This run uses the IHP SG13G2 PDK with a modified .lib file. The gates' delay, capacitance and power values were changed, so the results differ from those of the original IHP SG13G2. The other PDK files (.lef, .gds, wire RC) are unchanged.

===== src/rtl/datapath_sequencer.sv =====
// Multi-cycle control sequencer for the lab datapath: accepts one instruction over
// valid/ready, then steps the datapath through read, execute and write-back cycles.
module datapath_sequencer (
   input  logic        clk,
   input  logic        resetn,
   input  logic [15:0] instr,
   input  logic        instr_valid,
   output logic        instr_ready,
   output logic [2:0]  readnum,
   output logic        loada,
   output logic        loadb,
   output logic [1:0]  shift,
   output logic        asel,
   output logic        bsel,
   output logic [1:0]  ALUop,
   output logic        loadc,
   output logic        loads,
   output logic [2:0]  writenum,
   output logic        vsel,
   output logic        write,
   output logic [15:0] datapath_in,
   output logic        done,
   output logic        err
);

   typedef enum logic [2:0] {
      S_IDLE,
      S_GET_A,
      S_GET_B,
      S_EXEC,
      S_WB_REG,
      S_WB_IMM,
      S_BAD
   } state_t;

   state_t      r_state;
   state_t      w_nextState;
   logic [15:0] r_instr;
   logic        w_accept;
   logic [2:0]  w_opc;
   logic [1:0]  w_op;
   logic [2:0]  w_rn;
   logic [2:0]  w_rd;
   logic [1:0]  w_sh;
   logic [2:0]  w_rm;
   logic [7:0]  w_imm8;
   logic        w_isCmp;
   logic        w_isMovReg;

   assign w_accept   = instr_valid && (r_state == S_IDLE);
   assign w_opc      = r_instr[15:13];
   assign w_op       = r_instr[12:11];
   assign w_rn       = r_instr[10:8];
   assign w_rd       = r_instr[7:5];
   assign w_sh       = r_instr[4:3];
   assign w_rm       = r_instr[2:0];
   assign w_imm8     = r_instr[7:0];
   assign w_isCmp    = (w_opc == 3'b101) && (w_op == 2'b01);
   assign w_isMovReg = (w_opc == 3'b110);

   always_ff @(posedge clk) begin
      if (!resetn) begin
         r_state <= S_IDLE;
         r_instr <= 16'h0000;
      end else begin
         r_state <= w_nextState;
         if (w_accept)
            r_instr <= instr;
      end
   end

   // Dispatch decodes the incoming word directly; later states use the latched copy.
   always_comb begin
      w_nextState = r_state;
      case (r_state)
         S_IDLE: begin
            if (w_accept) begin
               case (instr[15:11])
                  5'b110_10:                     w_nextState = S_WB_IMM;
                  5'b110_00:                     w_nextState = S_GET_B;
                  5'b101_00, 5'b101_01, 5'b101_10: w_nextState = S_GET_A;
                  5'b101_11:                     w_nextState = S_GET_B;
                  default:                       w_nextState = S_BAD;
               endcase
            end
         end
         S_GET_A: w_nextState = S_GET_B;
         S_GET_B: w_nextState = S_EXEC;
         S_EXEC:  w_nextState = w_isCmp ? S_IDLE : S_WB_REG;
         default: w_nextState = S_IDLE;
      endcase
   end

   always_comb begin
      instr_ready = 1'b0;
      readnum     = 3'd0;
      loada       = 1'b0;
      loadb       = 1'b0;
      shift       = 2'b00;
      asel        = 1'b0;
      bsel        = 1'b0;
      ALUop       = 2'b00;
      loadc       = 1'b0;
      loads       = 1'b0;
      writenum    = 3'd0;
      vsel        = 1'b0;
      write       = 1'b0;
      datapath_in = 16'h0000;
      done        = 1'b0;
      err         = 1'b0;
      case (r_state)
         S_IDLE: instr_ready = 1'b1;
         S_GET_A: begin
            readnum = w_rn;
            loada   = 1'b1;
         end
         S_GET_B: begin
            readnum = w_rm;
            loadb   = 1'b1;
         end
         S_EXEC: begin
            shift = w_sh;
            if (w_isMovReg) begin
               asel  = 1'b1;
               ALUop = 2'b00;
               loadc = 1'b1;
            end else if (w_isCmp) begin
               ALUop = 2'b01;
               loads = 1'b1;
               done  = 1'b1;
            end else begin
               ALUop = w_op;
               loadc = 1'b1;
            end
         end
         S_WB_REG: begin
            writenum = w_rd;
            write    = 1'b1;
            done     = 1'b1;
         end
         S_WB_IMM: begin
            writenum    = w_rn;
            vsel        = 1'b1;
            write       = 1'b1;
            datapath_in = {{8{w_imm8[7]}}, w_imm8};
            done        = 1'b1;
         end
         S_BAD: begin
            err  = 1'b1;
            done = 1'b1;
         end
         default: ;
      endcase
   end

endmodule

===== config.mk =====
export PLATFORM = ihp-sg13g2
export DESIGN_NAME = datapath_sequencer
export DESIGN_NICKNAME = d
export VERILOG_FILES = /design/src/rtl/datapath_sequencer.sv
export SDC_FILE = /design/constraint.sdc
export NUM_CORES = 1
export LEC_CHECK = 0
export BUFFER_PORTS_ARGS = -buffer_cell sg13g2_buf_2
export CAP_MARGIN = 20
export CELL_PAD_IN_SITES_DETAIL_PLACEMENT = 0
export CELL_PAD_IN_SITES_GLOBAL_PLACEMENT = 2
export CORE_MARGIN = 20
export CORE_UTILIZATION = 27
export CTS_CLUSTER_DIAMETER = 30
export DETAILED_ROUTE_END_ITERATION = 6
export LIB_FILES = /design/modified/sg13g2_stdcell_typ_1p20V_25C.lib
export MAX_ROUTING_LAYER = Metal4
export PLACE_DENSITY = 0.75
export SYNTH_ARGS = -nofsm -noshare
export SYNTH_HDL_FRONTEND = slang
export SYNTH_SLANG_ARGS = --single-unit

===== constraint.sdc =====
create_clock -name clk -period 0.9 [get_ports clk]
set_input_delay 0.09 -clock clk [delete_from_list [all_inputs] [get_ports clk]]
set_output_delay 0.09 -clock clk [all_outputs]
set_load 0.02 [all_outputs]

===== ihp-sg13g2_excerpts/config.mk =====
# Excerpt of ihp-sg13g2/config.mk
# A value set with ?= is a default, which the design's own settings replace.
export DONT_USE_CELLS += \
sg13g2_lgcp_1 \
sg13g2_sighold \
sg13g2_slgcp_1 \
sg13g2_dfrbp_2
export CORE_MARGIN ?= 17.5
export PLACE_DENSITY ?= 0.65
export MIN_ROUTING_LAYER    ?= Metal2
export MAX_ROUTING_LAYER    ?= Metal5

===== ihp-sg13g2_excerpts/tech.lef =====
# Excerpt of ihp-sg13g2/lef/sg13g2_tech.lef
LAYER Metal1
  TYPE ROUTING ;
  DIRECTION HORIZONTAL ;
  PITCH 0.42 ;
  WIDTH 0.16 ;
END Metal1
LAYER Metal2
  TYPE ROUTING ;
  DIRECTION VERTICAL ;
  PITCH 0.48 ;
  WIDTH 0.20 ;
END Metal2
LAYER Metal3
  TYPE ROUTING ;
  DIRECTION HORIZONTAL ;
  PITCH 0.42 ;
  WIDTH 0.20 ;
END Metal3
LAYER Metal4
  TYPE ROUTING ;
  DIRECTION VERTICAL ;
  PITCH 0.48 ;
  WIDTH 0.20 ;
END Metal4
LAYER Metal5
  TYPE ROUTING ;
  DIRECTION HORIZONTAL ;
  PITCH 0.42 ;
  WIDTH 0.20 ;
END Metal5
# Excerpt of ihp-sg13g2/lef/sg13g2_stdcell.lef
SITE CoreSite
  CLASS CORE ;
  SIZE 0.48 BY 3.78 ;
END CoreSite

===== ihp-sg13g2_excerpts/setRC.tcl =====
# Excerpt of ihp-sg13g2/setRC.tcl
# Resistance in kohm and capacitance in pF, per um of wire. Final timing uses extracted values instead.
set_layer_rc -layer Metal2 -resistance 2.53519E-03 -capacitance 1.69121E-04
set_layer_rc -layer Metal3 -resistance 1.54329E-03 -capacitance 1.82832E-04
set_layer_rc -layer Metal4 -resistance 6.31424E-04 -capacitance 1.66454E-04
set_layer_rc -layer Metal5 -resistance 6.84051E-04 -capacitance 8.57431E-05
set_wire_rc -signal -resistance 2.07259E-03 -capacitance 1.73072E-04
set_wire_rc -clock -resistance 2.48603E-03 -capacitance 1.44812E-04

===== ihp-sg13g2_excerpts/modified/cells.lib =====
/* modified .lib: these are not the original PDK's values */
/* An excerpt, not the whole library; the values are the modified ones that the flow read. It holds,
   for a selection of cell families, the type with the most total area after synthesis (run 1). It
   also covers part of the worst setup path after synthesis (run 1). Delay tables are given for some
   arcs of that path, cut to the rows and columns near its slews and loads. The other tables are
   samples, cut to their first index points. Other cells, attributes and tables are omitted. */
/* /design/modified/sg13g2_stdcell_typ_1p20V_25C.lib (modified) */
library (sg13g2_stdcell_typ_1p20V_25C) {
  delay_model : table_lookup;
  capacitive_load_unit (1,pf);
  leakage_power_unit : "1pW";
  time_unit : "1ns";
  voltage_unit : "1V";
  nom_voltage : 1.2;
  power_lut_template (POWER_7x7ds1) {
    variable_1 : input_transition_time;
    variable_2 : total_output_net_capacitance;
  }
  lu_table_template (TIMING_DELAY_7x7ds1) {
    variable_1 : input_net_transition;
    variable_2 : total_output_net_capacitance;
  }
  power_lut_template (passive_POWER_7x1ds1) {
    variable_1 : input_transition_time;
  }
  cell (sg13g2_a21oi_1) {
    area : 9.072;
    cell_leakage_power : 135.083;
    pin (Y) {
      direction : "output";
      function : "!((A1*A2)+B1)";
      timing () {
        related_pin : "A1";
        timing_sense : negative_unate;
        timing_type : combinational;
        cell_rise (TIMING_DELAY_7x7ds1) {
          index_1 ("0.0186, 0.0966, 0.174");
          index_2 ("0.001, 0.0234, 0.039");
          values ( \
            "0.0398737, 0.151898, 0.228426", \
            "0.0617506, 0.179488, 0.256376", \
            "0.0737261, 0.202684, 0.280551" \
          );
        }
      }
    }
    pin (A1) {
      direction : "input";
      capacitance : 0.00295364;
    }
    pin (A2) {
      direction : "input";
      capacitance : 0.0029885;
    }
    pin (B1) {
      direction : "input";
      capacitance : 0.00282072;
    }
  }
  cell (sg13g2_and2_1) {
    area : 9.072;
    cell_leakage_power : 211.919;
    pin (X) {
      direction : "output";
      function : "(A*B)";
      timing () {
        related_pin : "B";
        timing_sense : positive_unate;
        timing_type : combinational;
        cell_rise (TIMING_DELAY_7x7ds1) {
          index_1 ("0.174, 0.3294, 0.6408");
          index_2 ("0.039, 0.0648, 0.108");
          values ( \
            "0.237393, 0.309169, 0.428788", \
            "0.270243, 0.341977, 0.461873", \
            "0.319144, 0.390797, 0.510158" \
          );
        }
      }
      internal_power () {
        related_pin : "B";
        rise_power (POWER_7x7ds1) {
          index_1 ("0.0186, 0.0966");
          index_2 ("0.001, 0.0234, 0.039");
          values ( \
            "0.00874091, 0.0091911, 0.00919373", \
            "0.00846514, 0.00886815, 0.0089759" \
          );
        }
      }
    }
    pin (A) {
      direction : "input";
      capacitance : 0.0020849;
    }
    pin (B) {
      direction : "input";
      capacitance : 0.00207962;
    }
  }
  cell (sg13g2_buf_1) {
    area : 7.2576;
    cell_leakage_power : 130.174;
    pin (X) {
      direction : "output";
      function : "A";
      timing () {
        related_pin : "A";
        timing_sense : positive_unate;
        timing_type : combinational;
        cell_rise (TIMING_DELAY_7x7ds1) {
          index_1 ("0.174, 0.3294, 0.6408");
          index_2 ("0.001, 0.0234, 0.039");
          values ( \
            "0.110015, 0.181026, 0.227204", \
            "0.140882, 0.214866, 0.260957", \
            "0.182379, 0.263948, 0.309644" \
          );
        }
      }
    }
    pin (A) {
      direction : "input";
      capacitance : 0.00269343;
    }
  }
  cell (sg13g2_dfrbpq_1) {
    area : 48.9888;
    cell_leakage_power : 413.518;
    pin (Q) {
      direction : "output";
      function : "IQ";
      timing () {
        related_pin : "CLK";
        timing_sense : non_unate;
        timing_type : rising_edge;
        cell_rise (TIMING_DELAY_7x7ds1) {
          index_1 ("0.0186, 0.0966");
          index_2 ("0.001, 0.0234, 0.039");
          values ( \
            "0.106292, 0.150658, 0.180113", \
            "0.13184, 0.176597, 0.206131" \
          );
        }
      }
    }
    pin (CLK) {
      direction : "input";
      capacitance : 0.00329592;
      internal_power () {
        rise_power (passive_POWER_7x1ds1) {
          index_1 ("0.0186, 0.0966, 0.174");
          values ( \
            "0.0106049, 0.0102341, 0.0102594" \
          );
        }
      }
    }
    pin (D) {
      direction : "input";
      capacitance : 0.00168935;
    }
    pin (RESET_B) {
      direction : "input";
      capacitance : 0.00605313;
    }
    ff (IQ,IQN) {
      clear : "RESET_B'";
      clocked_on : "CLK";
      next_state : "D";
    }
  }
  cell (sg13g2_inv_1) {
    area : 5.4432;
    cell_leakage_power : 89.4645;
    pin (Y) {
      direction : "output";
      function : "!(A)";
      timing () {
        related_pin : "A";
        timing_sense : negative_unate;
        timing_type : combinational;
        cell_rise (TIMING_DELAY_7x7ds1) {
          index_1 ("0.0186, 0.0966");
          index_2 ("0.001, 0.0234, 0.039");
          values ( \
            "0.0168631, 0.0696155, 0.105072", \
            "0.0326634, 0.104451, 0.14132" \
          );
        }
      }
    }
    pin (A) {
      direction : "input";
      capacitance : 0.00246601;
    }
  }
  cell (sg13g2_mux2_1) {
    area : 18.144;
    cell_leakage_power : 295.607;
    pin (X) {
      direction : "output";
      function : "(!S*A0)+(S*A1)";
      timing () {
        related_pin : "A0";
        timing_sense : positive_unate;
        timing_type : combinational;
        cell_rise (TIMING_DELAY_7x7ds1) {
          index_1 ("0.0186, 0.0966");
          index_2 ("0.001, 0.0234, 0.039");
          values ( \
            "0.0785401, 0.148746, 0.192875", \
            "0.113845, 0.184382, 0.228606" \
          );
        }
      }
      internal_power () {
        related_pin : "S";
        rise_power (POWER_7x7ds1) {
          index_1 ("0.0186, 0.0966");
          index_2 ("0.001, 0.0234, 0.039");
          values ( \
            "0.00807833, 0.00841706, 0.00844153", \
            "0.00799703, 0.00831859, 0.00837057" \
          );
        }
      }
    }
    pin (A0) {
      direction : "input";
      capacitance : 0.00286397;
    }
    pin (A1) {
      direction : "input";
      capacitance : 0.00297115;
    }
    pin (S) {
      direction : "input";
      capacitance : 0.00520182;
    }
  }
  cell (sg13g2_nand2_1) {
    area : 7.2576;
    cell_leakage_power : 82.0581;
    pin (Y) {
      direction : "output";
      function : "!(A*B)";
    }
    pin (A) {
      direction : "input";
      capacitance : 0.00227988;
    }
    pin (B) {
      direction : "input";
      capacitance : 0.00235271;
    }
  }
  cell (sg13g2_nand2b_1) {
    area : 9.072;
    pin (Y) {
      direction : "output";
      function : "!(!A_N*B)";
      timing () {
        related_pin : "B";
        timing_sense : negative_unate;
        timing_type : combinational;
        cell_fall (TIMING_DELAY_7x7ds1) {
          index_1 ("0.0186, 0.0966");
          index_2 ("0.001, 0.0234");
          values ( \
            "0.0359626, 0.125881", \
            "0.0581106, 0.159568" \
          );
        }
      }
    }
    pin (A_N) {
      direction : "input";
      capacitance : 0.00177132;
    }
    pin (B) {
      direction : "input";
      capacitance : 0.00239004;
    }
  }
  cell (sg13g2_nor2_1) {
    area : 7.2576;
    pin (Y) {
      direction : "output";
      function : "!(A+B)";
      timing () {
        related_pin : "B";
        timing_sense : negative_unate;
        timing_type : combinational;
        cell_rise (TIMING_DELAY_7x7ds1) {
          index_1 ("0.0186, 0.0966");
          index_2 ("0.001, 0.0234, 0.039");
          values ( \
            "0.022684, 0.107446, 0.165105", \
            "0.0373237, 0.13004, 0.187764" \
          );
        }
      }
    }
    pin (A) {
      direction : "input";
      capacitance : 0.00285824;
    }
    pin (B) {
      direction : "input";
      capacitance : 0.00274392;
    }
  }
  cell (sg13g2_nor2b_1) {
    area : 9.072;
    cell_leakage_power : 112.022;
    pin (Y) {
      direction : "output";
      function : "!(A+!B_N)";
    }
    pin (A) {
      direction : "input";
      capacitance : 0.00274807;
    }
    pin (B_N) {
      direction : "input";
      capacitance : 0.00212997;
    }
  }
  cell (sg13g2_o21ai_1) {
    area : 9.072;
    cell_leakage_power : 197.558;
    pin (Y) {
      direction : "output";
      function : "!((A1+A2)*B1)";
      timing () {
        related_pin : "A1";
        timing_sense : negative_unate;
        timing_type : combinational;
        cell_rise (TIMING_DELAY_7x7ds1) {
          index_1 ("0.0186, 0.0966, 0.174");
          index_2 ("0.001, 0.0234, 0.039");
          values ( \
            "0.0421101, 0.140885, 0.20852", \
            "0.0600694, 0.1613, 0.229113", \
            "0.0717469, 0.178772, 0.246833" \
          );
        }
      }
    }
    pin (A1) {
      direction : "input";
      capacitance : 0.00279839;
    }
    pin (A2) {
      direction : "input";
      capacitance : 0.0027727;
    }
    pin (B1) {
      direction : "input";
      capacitance : 0.00266399;
    }
  }
  cell (sg13g2_or3_2) {
    area : 14.5152;
    cell_leakage_power : 270.912;
    pin (X) {
      direction : "output";
      function : "(A+B+C)";
      timing () {
        related_pin : "A";
        timing_sense : positive_unate;
        timing_type : combinational;
        cell_rise (TIMING_DELAY_7x7ds1) {
          index_1 ("0.0186, 0.0966");
          index_2 ("0.001, 0.0468");
          values ( \
            "0.0536175, 0.106651", \
            "0.0851364, 0.138678" \
          );
        }
      }
    }
    pin (A) {
      direction : "input";
      capacitance : 0.00217198;
    }
    pin (B) {
      direction : "input";
      capacitance : 0.00211809;
    }
    pin (C) {
      direction : "input";
      capacitance : 0.00201324;
    }
  }
  cell (sg13g2_tiehi) {
    area : 7.2576;
    cell_leakage_power : 48.7755;
    pin (L_HI) {
      direction : "output";
      function : "1";
    }
  }
}

Results with the modified .lib:
# The excerpt's cells in the synthesized netlist (run 1)
# synth_cells_by_type
cell_type,n,area_um2
dfrbpq_1,19,930.8
and2_1,31,281.2
mux2_1,10,181.4
buf_1,10,72.6
nand2_1,9,65.3
a21oi_1,6,54.4
inv_1,10,54.4
nor2b_1,5,45.4
nand2b_1,4,36.3
nor2_1,2,14.5
or3_2,1,14.5
o21ai_1,1,9.1
tiehi,1,7.3
types not in the excerpt (12),24,357.3
all cells,133,2124.5

# Cell delays on the worst setup path before layout (run 1)
# No wires, ideal clock.
# synth_launch
path_type,reg2out
launch_clock_arrival_ns,0.0000
# synth_arcs
cell_type,arc,edges,input_transition_ns,fanout,output_load_pF,arc_delay_ns,t_out_ns
dfrbpq_1,CLK -> Q,rise -> rise,0.0000,9,0.0233,0.1443,0.1443
nand2b_1,B -> Y,rise -> fall,0.0700,5,0.0134,0.1043,0.2487
nor2_1,B -> Y,fall -> rise,0.0881,9,0.0370,0.1778,0.4265
and2_1,B -> X,rise -> rise,0.2028,9,0.0418,0.2513,0.6778
buf_1,A -> X,rise -> rise,0.1796,1,0.0200,0.1715,0.8493
# synth_path_end
arrival_ns,0.8493
t_required_ns,0.8100
slack_ns,-0.0393

Results with the modified .lib:
==> out/metrics.yaml, run 1 <==
status:
  status: "complete, but fails checks"
  violations: "setup timing"
synth:
  synthDominantCellAreaShare: 0.438
  synth-seq-cells: 19
  netlist_instances: 133
  syn_area_per_cell_sq_um: 16.0
  synth_seq_area_share: 0.438
  synth_cell_types: 25
  synth_area_leader_cell: "dfrbpq_1"
  syn-cell-area_sq_um: 2120
  yosys-top-cells-area: "dfrbpq_1, and2_1, mux2_1, mux2_2, buf_1"
  synth_warnings: 1
clock_tree:
  clk_latency_ns: 0.21
  clock-root-buffer: "buf_4"
  cts_tree: "done"
  postCtsHoldBufs: 0
  cts_buffers: 5
  clockBufferDepth: 2
  ctsHtreeMaxLevel: 2
  clkTransAtPathRegs_ns: 0.05
  clock-sinks: 19
floorplanning:
  start_util: 0.289
  fp-row-count: 22
  ioPinCount: 56
  die_w_um: 129
  die_area_sq_um: 16600
  core_area_sq_um: 7340
  nWellTaps: 0
  die_h_um: 129
power:
  powerDensity_nw_per_um2: 723
  ir_drop_mv: 3.42
  finalPower_mw: 2.20
  p_leak_nw: 253
place:
  port_buffers: 54
  place_congestion: 0.634
  dpl_cell_area_sq_um: 2710
  dp_hpwl_um: 4630
  dp.cells: 203
sta:
  period_minus_slack_ns: 0.912
  worst_pin_slew_ns: 0.108
  fin_crit_sh: 1.01
  rsz0062_at_grt: "yes"
  setup_viol: 14
  setup_ws_ns: -0.0122
  slew_viol_final: 0
  drv_fanout: 0
  hold_slack_ns: 0.0911
  fmax_ghz: 1.10
  slew_headroom: 0.957
  fin_worst_skew_ns: 0.00220
  hold_viol: 0
layout:
  fin_area_sq_um: 3040
  n_antenna_cell: 0
  syn_to_final_growth_pct: 43.0
  nets: 235
  drive_gt1_frac: 0.428
  final_cells: 215
setup_path:
  endpoint_kind: "output port"
  crit_path_start_kind: "flip-flop"
  crit_arrival_ns: 0.82
  critPathKind: "reg -> out"
  cp.required_ns: 0.81
  crit_path_max_fanout: 5
hold_path:
  hold_path.class: "in -> reg"
global_routing:
  grt-ovfl-total: 0
  grt_use_total: 0.0654
  grt_pass1_vias: 1150
  grt_pass1_wl_um: 8060
  antenna_found_initial: 0
  grt_max_degree: 9
route:
  wl_um: 5560
  ant_nets: 0
  drtIter0Drc: 44
  vias: 1017
  dr.pass1.iters: 4
  wl_per_cell_um: 25.9
  via_per_inst: 4.73
  drc: 0
flow_run:
  maxCapViolCount: 0
## what timing repair did
action | CTS | global route
cloned | 0 | 0
gates resized for setup | 13 | 17
endpoints found under the setup margin | 28 | 31
pin swaps | 6 | 6
setup buffers | 3 | 3
## final timing paths
check                   from         end  slack [ns]  depth (start not counted)
hold reg to reg   r_state[2]  r_state[1]        0.20                          1
setup / recovery  r_state[2]    ALUop[0]       -0.01                          5
setup reg to reg  r_state[0]  r_instr[8]        0.05                          6
hold / removal     instr[15]  r_state[0]        0.09                          3
## cells in the final DEF, fill, tap and decap left out, drive strengths merged, types with 2 or more instances in the layout
master,count
nand2,10
nor3,2
nor4,4
buf,76
a21oi,6
dfrbpq,19
nor2,2
inv,11
nor2b,5
and2,31
tiehi,19
a22oi,4
nand2b,4
mux2,16
## through the flow
stage	TNS [ns]	setup WS, ns	util
detailed placement	0	0.0280	0.369
global placement	0	0.0532	0.369
finish	-0.108	-0.0122	0.414
global route	-1.50	-0.0826	0.414
CTS	-0.485	-0.0377	0.391
floorplan	0	0.0107	-
## cells in the mapped netlist
cell / number
buf_1: 10
inv_4: 1
mux2_2: 6
dfrbpq_1: 19
mux2_1: 10
inv_1: 10
tiehi: 1
nor4_1: 4
nand2b_1: 4
nor2b_1: 5
nand3_1: 1
a21oi_1: 6
or3_2: 1
buf_8: 1
nand2_2: 1
nand2_1: 9
a21o_1: 1
o21ai_1: 1
and2_1: 31
buf_16: 1
tielo: 1
nor2_1: 2
nor3_1: 2
a22oi_1: 4
nand3b_1: 1
## metal layers
layer	routed length, um	vias to the layer above	global-route usage
Metal4	72	0	0
Metal2	3470	423	0.131
Metal5	0	-	-
Metal3	2020	8	0.0651
Metal1	-	586	-
## sequential cells by signal, indices dropped and copies added, names as in the netlist
register and count:
r_instr 16, r_state 3
## cells by family (layout without fill, tap and decap cells)
kind of cell,count (synthesis),count (layout),share of synthesized area
AO/OA/AOI/OAI,12,12,0.0563
flip-flops,19,19,0.438
buffers and inverters,23,87,0.0974
multiplexers,16,16,0.142
AND/OR/NAND/NOR,61,61,0.260
other,2,20,0.00683
## where the power goes
group | total (mW) | internal (mW) | switching, mW
clock network | 0.378 | 0.156 | 0.222
registers | 1.28 | 1.22 | 0.0585
logic | 0.536 | 0.272 | 0.264
total | 2.20 | 1.65 | 0.544
## cell type report
cell class                 instances  area (sq um)
clock buffer                       6          81.6
fill                             489          4310
inverter                          11          65.3
multi-input combinational         89          1030
sequential                        19           936
tie                               20           145
timing repair buffer              70           780
## worst max-delay path: stages, from the launching register on
cell	delay [ns]
dfrbpq_2	0.15
buf_8	0.09
nor2_2	0.08
and2_1	0.11
and2_2	0.12
buf_8	0.08
Note: power is estimated with default switching activity, not from simulation.
==> inputs of run 2 (changes only) <==
--- a/config.mk
+++ b/config.mk
@@ -12,6 +12,7 @@
 export CORE_MARGIN = 20
 export CORE_UTILIZATION = 27
 export CTS_CLUSTER_DIAMETER = 30
+export CTS_CLUSTER_SIZE = 4
 export DETAILED_ROUTE_END_ITERATION = 6
 export LIB_FILES = /design/modified/sg13g2_stdcell_typ_1p20V_25C.lib
 export MAX_ROUTING_LAYER = Metal4
@@ -19,3 +20,4 @@
 export SYNTH_ARGS = -nofsm -noshare
 export SYNTH_HDL_FRONTEND = slang
 export SYNTH_SLANG_ARGS = --single-unit
+export TNS_END_PERCENT = 30
Results with the modified .lib:
==> run 2 against run 1 <==
  * The flow still finishes with violations (setup timing)
  * Wire length up 1.8%
  * Non-clock buffer count down 2
  * Utilization rose by 0.22 points
  * Maximum frequency decreased by 1.9%
  * Sequential power barely moved
  * Clock skew rose by 0.00055 ns
  * Global-route usage about the same
  * Flip-flop and latch count did not move
  * Hold slack improved by 0.0039 ns
  * Register-to-register slack lost 0.02 ns
==> out/metrics.yaml, run 2 (synthesis gave the netlist of run 1 again) <==
setup_path:
  crit_path_start_kind: "flip-flop"
  crit_path_max_fanout: 8  # +3
  worst_path_max_delay_cell: "dfrbpq_2"
  slowest_delay_ns: 0.15  # about the same
  cp.required_ns: 0.81  # about the same
  critPathKind: "reg -> out"
  endpoint_kind: "output port"
  rr_endpoint: "r_instr[8]"
  r2r_setup_slack_ns: 0.03  # -0.02 ns
  rr_worst_depth: 6  # unchanged
  crit_chain: "nand2b_1 > nor2_2 > and2_2 > buf_8 > buf_8"
  r2r_start: "r_state[0]"
  cp_num_buf_inv: 2  # unchanged
  crit_family: "simple AND/OR/NAND/NOR gates"
  crit_arrival_ns: 0.84  # +0.02 ns
  crit_top_cell: "buf_8"
global_routing:
  grt_pass1_wl_um: 8040  # -0.26%
  grt_pass1_vias: 1143  # -0.61%
  antenna_found_initial: 0  # unchanged
  grt_use_total: 0.0652  # -0.000174
  grt_max_degree: 9  # unchanged
  grt-ovfl-total: 0  # unchanged
route:
  dr.pass1.iters: 4  # unchanged
  dr_wl_metal3_um: 2040  # +0.54%
  wl_metal4_um: 68  # -5.6%
  drtIter0Drc: 52  # +18%
  drc: 0  # unchanged
  wl_um: 5660  # +1.8%
  via_per_inst: 4.84  # +2.3%
  vias: 1031  # +1.4%
  route.layer.metal2.wl_um: 3560  # +2.6%
  wl_per_cell_um: 26.6  # +2.7%
  ant_nets: 0  # unchanged
status:
  status: "complete, but fails checks"
  violations: "setup timing"
place:
  place_congestion: 0.634  # unchanged
  dpl_cell_area_sq_um: 2710  # unchanged
  port_buffers: 54  # unchanged
  dp_hpwl_um: 4630  # unchanged
  place_ws_ns: 0.0280  # unchanged
sta:
  hold_viol: 0  # unchanged
  fin_worst_skew_ns: 0.00275  # +0.000546 ns
  setup_viol: 17  # +3
  fin_crit_sh: 1.03  # +0.0196
  fmax_ghz: 1.08  # -1.9%
  period_minus_slack_ns: 0.930  # +0.0176 ns
  drv_fanout: 0  # unchanged
  worst_pin_slew_ns: 0.114  # +0.00564 ns
  rsz0062_at_grt: "yes"
  slew_headroom: 0.955  # -0.00225
  setup_ws_ns: -0.0299  # -0.0176 ns
  slew_viol_final: 0  # unchanged
clock_tree:
  cts_buffers: 5  # unchanged
  ctsHtreeMaxLevel: 2  # unchanged
  clock-sinks: 19  # unchanged
  clock-root-buffer: "buf_4"
  clockBufferDepth: 2  # unchanged
  clk_latency_ns: 0.21  # about the same
  cts_tree: "done"
  clkTransAtPathRegs_ns: 0.05  # about the same
layout:
  largest_reg_flops: 16  # unchanged
  drive_gt1_frac: 0.423  # -0.00537
  multiInputGateArea_sq_um: 1010  # -1.4%
  nets: 233  # -0.85%
  syn_to_final_growth_pct: 43.7
  n_antenna_cell: 0  # unchanged
  regArea_sq_um: 936  # unchanged
  fillers: 483  # -1.2%
  fin_area_sq_um: 3050  # +0.54%
  layout_commonest_cell: "buf_2"
  regMostFlops: "r_instr"
  reg_top3: "r_instr (16), r_state (3)"
  layout_common_cells: "buf_2, and2_1, tiehi, dfrbpq_1, buf_8"
  fin_util: 0.416  # +0.00222
power:
  ir_drop_mv: 5.91  # +73%
  powerDensity_nw_per_um2: 711  # -1.6%
  p_leak_nw: 254  # +0.64%
floorplanning:
  die_w_um: 129  # unchanged
  nWellTaps: 0  # unchanged
  fp-row-count: 22  # unchanged
  ioPinCount: 56  # unchanged
  start_util: 0.289  # unchanged
  die_area_sq_um: 16600  # unchanged
  die_h_um: 129  # unchanged
  core_area_sq_um: 7340  # unchanged
hold_path:
  hp-start: "instr[15]"
  hold_depth: 3  # unchanged
  holdPathEnd: "r_state[0]"
  hold_path.class: "in -> reg"
flow_run:
  maxCapViolCount: 0  # unchanged
## run 2: cell types whose count changed in the layout (fill, tap and decap cells not counted)
cell | previous run | this run
buf_2 | 49 | 46
buf_8 | 10 | 13
and2_1 | 27 | 29
and2_2 | 4 | 2
buf_1 | 9 | 7
inv_1 | 10 | 9
inv_2 | 0 | 1
nor4_1 | 3 | 4
nor4_2 | 1 | 0
## run 2: cell type report
class / instances / area share
Clock buffer: 6 / 0.0267
Inverter: 11 / 0.0220
Multi-Input combinational cell: 89 / 0.332
Sequential cell: 19 / 0.307
Tie cell: 20 / 0.0475
Timing Repair Buffer: 68 / 0.265
## run 2: worst register-to-register path, stage by stage (launching register included)
cell      delay (ns)
dfrbpq_2        0.15
or3_2           0.15
inv_4           0.03
nand2_2         0.09
buf_4           0.13
mux2_1          0.14
and2_1          0.09
## run 2: layer usage
metal,global-route usage,share of wire,vias to the layer above
Metal1,-,-,581
Metal2,0.131,0.63,440
Metal3,0.0648,0.36,10
Metal4,0,0.012,0
Metal5,-,0,-
## run 2: worst max-delay path by stage
stage	startpoint	to	slack (ns)	cells past startpoint
finish	r_state[1]	datapath_in[11]	-0.03	5
global route	r_state[1]	datapath_in[11]	-0.1	5
CTS	r_state[1]	datapath_in[4]	-0.04	5
detailed placement	r_state[0]	r_instr[8]	0.03	6
global placement	r_state[0]	r_instr[1]	0.05	6
floorplan	r_state[2]	datapath_in[10]	0.01	4
## run 2: timing repair
item                                   CTS  global route
gates resized for setup                 10            21
hold buffers                             0             0
setup endpoints to repair               28            32
setup buffers                            1             3
endpoints found under the hold margin    0             0
pin swaps                                5             5
## run 2: through the flow
step	cells	hold WS, ns	TNS, ns	power (mW)
3_5_place_dp	203	0.195	0	1.77
5_1_grt	213	0.0889	-1.92	2.27
2_1_floorplan	151	0.166	0	1.64
4_1_cts	210	0.0864	-0.585	2.17
3_3_place_gp	203	0.196	0	1.76
6_report	213	0.0950	-0.313	2.17
## run 2: power by group
group	total, mW	internal (mW)	switching [mW]
combinational	0.514	0.256	0.258
clock	0.378	0.156	0.222
sequential	1.28	1.22	0.0565
==> inputs of run 3 (changes only) <==
--- a/config.mk
+++ b/config.mk
@@ -16,7 +16,7 @@
 export DETAILED_ROUTE_END_ITERATION = 6
 export LIB_FILES = /design/modified/sg13g2_stdcell_typ_1p20V_25C.lib
 export MAX_ROUTING_LAYER = Metal4
-export PLACE_DENSITY = 0.75
+export PLACE_DENSITY = 0.78
 export SYNTH_ARGS = -nofsm -noshare
 export SYNTH_HDL_FRONTEND = slang
 export SYNTH_SLANG_ARGS = --single-unit
Results with the modified .lib:
==> run 3 against run 2 <==
  * The run still ends with setup timing unresolved
  * Via count rose by 1.2%
  * Wire length shrank 1.8%
  * Worst setup slack improved by 0.0037 ns
  * Critical path depth unchanged
  * Non-clock buffer count fell by 1
==> out/metrics.yaml, run 3 (synthesis gave the netlist of run 1 again) <==
layout:
  fillers: 482  # -0.21%
  reg_top3: "r_instr (16), r_state (3)"
  regMostFlops: "r_instr"
  syn_to_final_growth_pct: 42.1
  fin_util: 0.411  # -0.00469
  layout_commonest_cell: "buf_2"
  n_antenna_cell: 0  # unchanged
  multiInputGateArea_sq_um: 998  # -1.6%
  largest_reg_flops: 16  # unchanged
  nets: 232  # -0.43%
  layout_common_cells: "buf_2, and2_1, tiehi, dfrbpq_1, buf_8"
  drive_gt1_frac: 0.401  # -0.0216
  regArea_sq_um: 934  # -0.19%
clock_tree:
  cts_buffers: 5  # unchanged
  ctsHtreeMaxLevel: 2  # unchanged
  cts_tree: "done"
  clock-root-buffer: "buf_4"
  postCtsHoldBufs: 0  # unchanged
  clk_latency_ns: 0.21  # about the same
  clkTransAtPathRegs_ns: 0.05  # about the same
  clockBufferDepth: 2  # unchanged
  clock-sinks: 19  # unchanged
setup_path:
  critPathKind: "reg -> out"
  cp_num_buf_inv: 2  # unchanged
  crit_top_cell: "buf_8"
  endpoint_kind: "output port"
  crit_path_start_kind: "flip-flop"
  cp.required_ns: 0.81  # about the same
  crit_arrival_ns: 0.84  # about the same
  worst_path_max_delay_cell: "dfrbpq_2"
  crit_family: "simple AND/OR/NAND/NOR gates"
  slowest_delay_ns: 0.14  # about the same
  crit_path_max_fanout: 8  # unchanged
  crit_chain: "nand2b_2 > nor2_2 > and2_2 > buf_8 > buf_8"
sta:
  rsz0062_at_grt: "yes"
  slew_headroom: 0.946  # -0.00845
  drv_fanout: 0  # unchanged
  slew_viol_final: 0  # unchanged
  setup_viol: 10  # -7
  worst_pin_slew_ns: 0.135  # +0.0212 ns
  fin_worst_skew_ns: 0.00318  # +0.000430 ns
  hold_slack_ns: 0.0835  # -0.0115 ns
  fmax_ghz: 1.08  # +0.40%
  period_minus_slack_ns: 0.926  # -0.00374 ns
  hold_viol: 0  # unchanged
  fin_crit_sh: 1.03  # -0.00416
  setup_ws_ns: -0.0262  # +0.00374 ns
place:
  port_buffers: 54  # unchanged
  place_ws_ns: 0.0303  # +0.00233 ns
  dp_hpwl_um: 4650  # +0.36%
  place_congestion: 0.631  # -0.55%
floorplanning:
  nWellTaps: 0  # unchanged
  die_area_sq_um: 16600  # unchanged
  fp-row-count: 22  # unchanged
  ioPinCount: 56  # unchanged
  die_h_um: 129  # unchanged
  start_util: 0.289  # unchanged
  die_w_um: 129  # unchanged
  core_area_sq_um: 7340  # unchanged
global_routing:
  grt-ovfl-total: 0  # unchanged
  grt_max_degree: 9  # unchanged
  grt_use_total: 0.0659  # +0.000697
  antenna_found_initial: 0  # unchanged
  grt_pass1_vias: 1156  # +1.1%
  grt_pass1_wl_um: 8190  # +2.0%
power:
  powerDensity_nw_per_um2: 717  # +0.78%
  ir_drop_mv: 4.60  # -22%
  p_leak_nw: 256  # +0.73%
  finalPower_mw: 2.16  # -0.36%
route:
  via_per_inst: 4.92  # +1.6%
  wl_per_cell_um: 26.2  # -1.3%
  dr.pass1.iters: 4  # unchanged
  drc: 0  # unchanged
  drtIter0Drc: 33  # -37%
  wl_um: 5560  # -1.8%
  ant_nets: 0  # unchanged
  vias: 1043  # +1.2%
flow_run:
  maxCapViolCount: 0  # unchanged
status:
  status: "complete, but fails checks"
  violations: "setup timing"
hold_path:
  hold_path.class: "in -> reg"
## run 3: tightest hold or removal path, cell delays in order
cell and delay, ns:
buf_2 0.08, nand3b_1 0.05, a21oi_1 0.05
## run 3: power breakdown
group          switching [mW]  internal [mW]  total [mW]
clock network           0.222          0.156       0.378
registers              0.0542           1.22        1.28
logic                   0.256          0.254       0.510
total                   0.532           1.63        2.16
## run 3: layout make-up
class,count,area share
multi-input combinational,89,0.331
sequential,19,0.309
timing repair buffer,67,0.263
tie,20,0.0481
clock buffer,6,0.0270
inverter,11,0.0222
## run 3: routing by layer
layer | wire length, um | track usage
Metal5 | 0 | -
Metal3 | 2000 | 0.0640
Metal2 | 3490 | 0.134
Metal4 | 67 | 0
## run 3: worst paths after layout
path	start	to	slack, ns	cells past startpoint
setup / recovery	r_state[1]	datapath_in[11]	-0.03	5
hold / removal	instr[15]	r_state[0]	0.08	3
setup reg to reg	r_state[0]	r_instr[1]	0.05	6
hold reg to reg	r_state[2]	r_state[1]	0.19	1
## run 3: metrics by stage
| stage | setup TNS [ns] | area [sq um] | std cells |
|---|---|---|---|
| after detailed placement | 0 | 2720 | 204 |
| final | -0.203 | 3020 | 212 |
| after CTS | -0.448 | 2950 | 211 |
| after floorplan | 0 | 2260 | 151 |
| after global placement | 0 | 2720 | 204 |
| after global routing | -1.40 | 3020 | 212 |
## run 3: timing repair
| item | 4_1_cts | 5_1_grt |
|---|---|---|
| setup endpoints to repair | 27 | 39 |
| pin swaps | 6 | 1 |
| resized for setup | 15 | 9 |
| setup buffers | 2 | 1 |
| hold endpoints to repair | 0 | 0 |
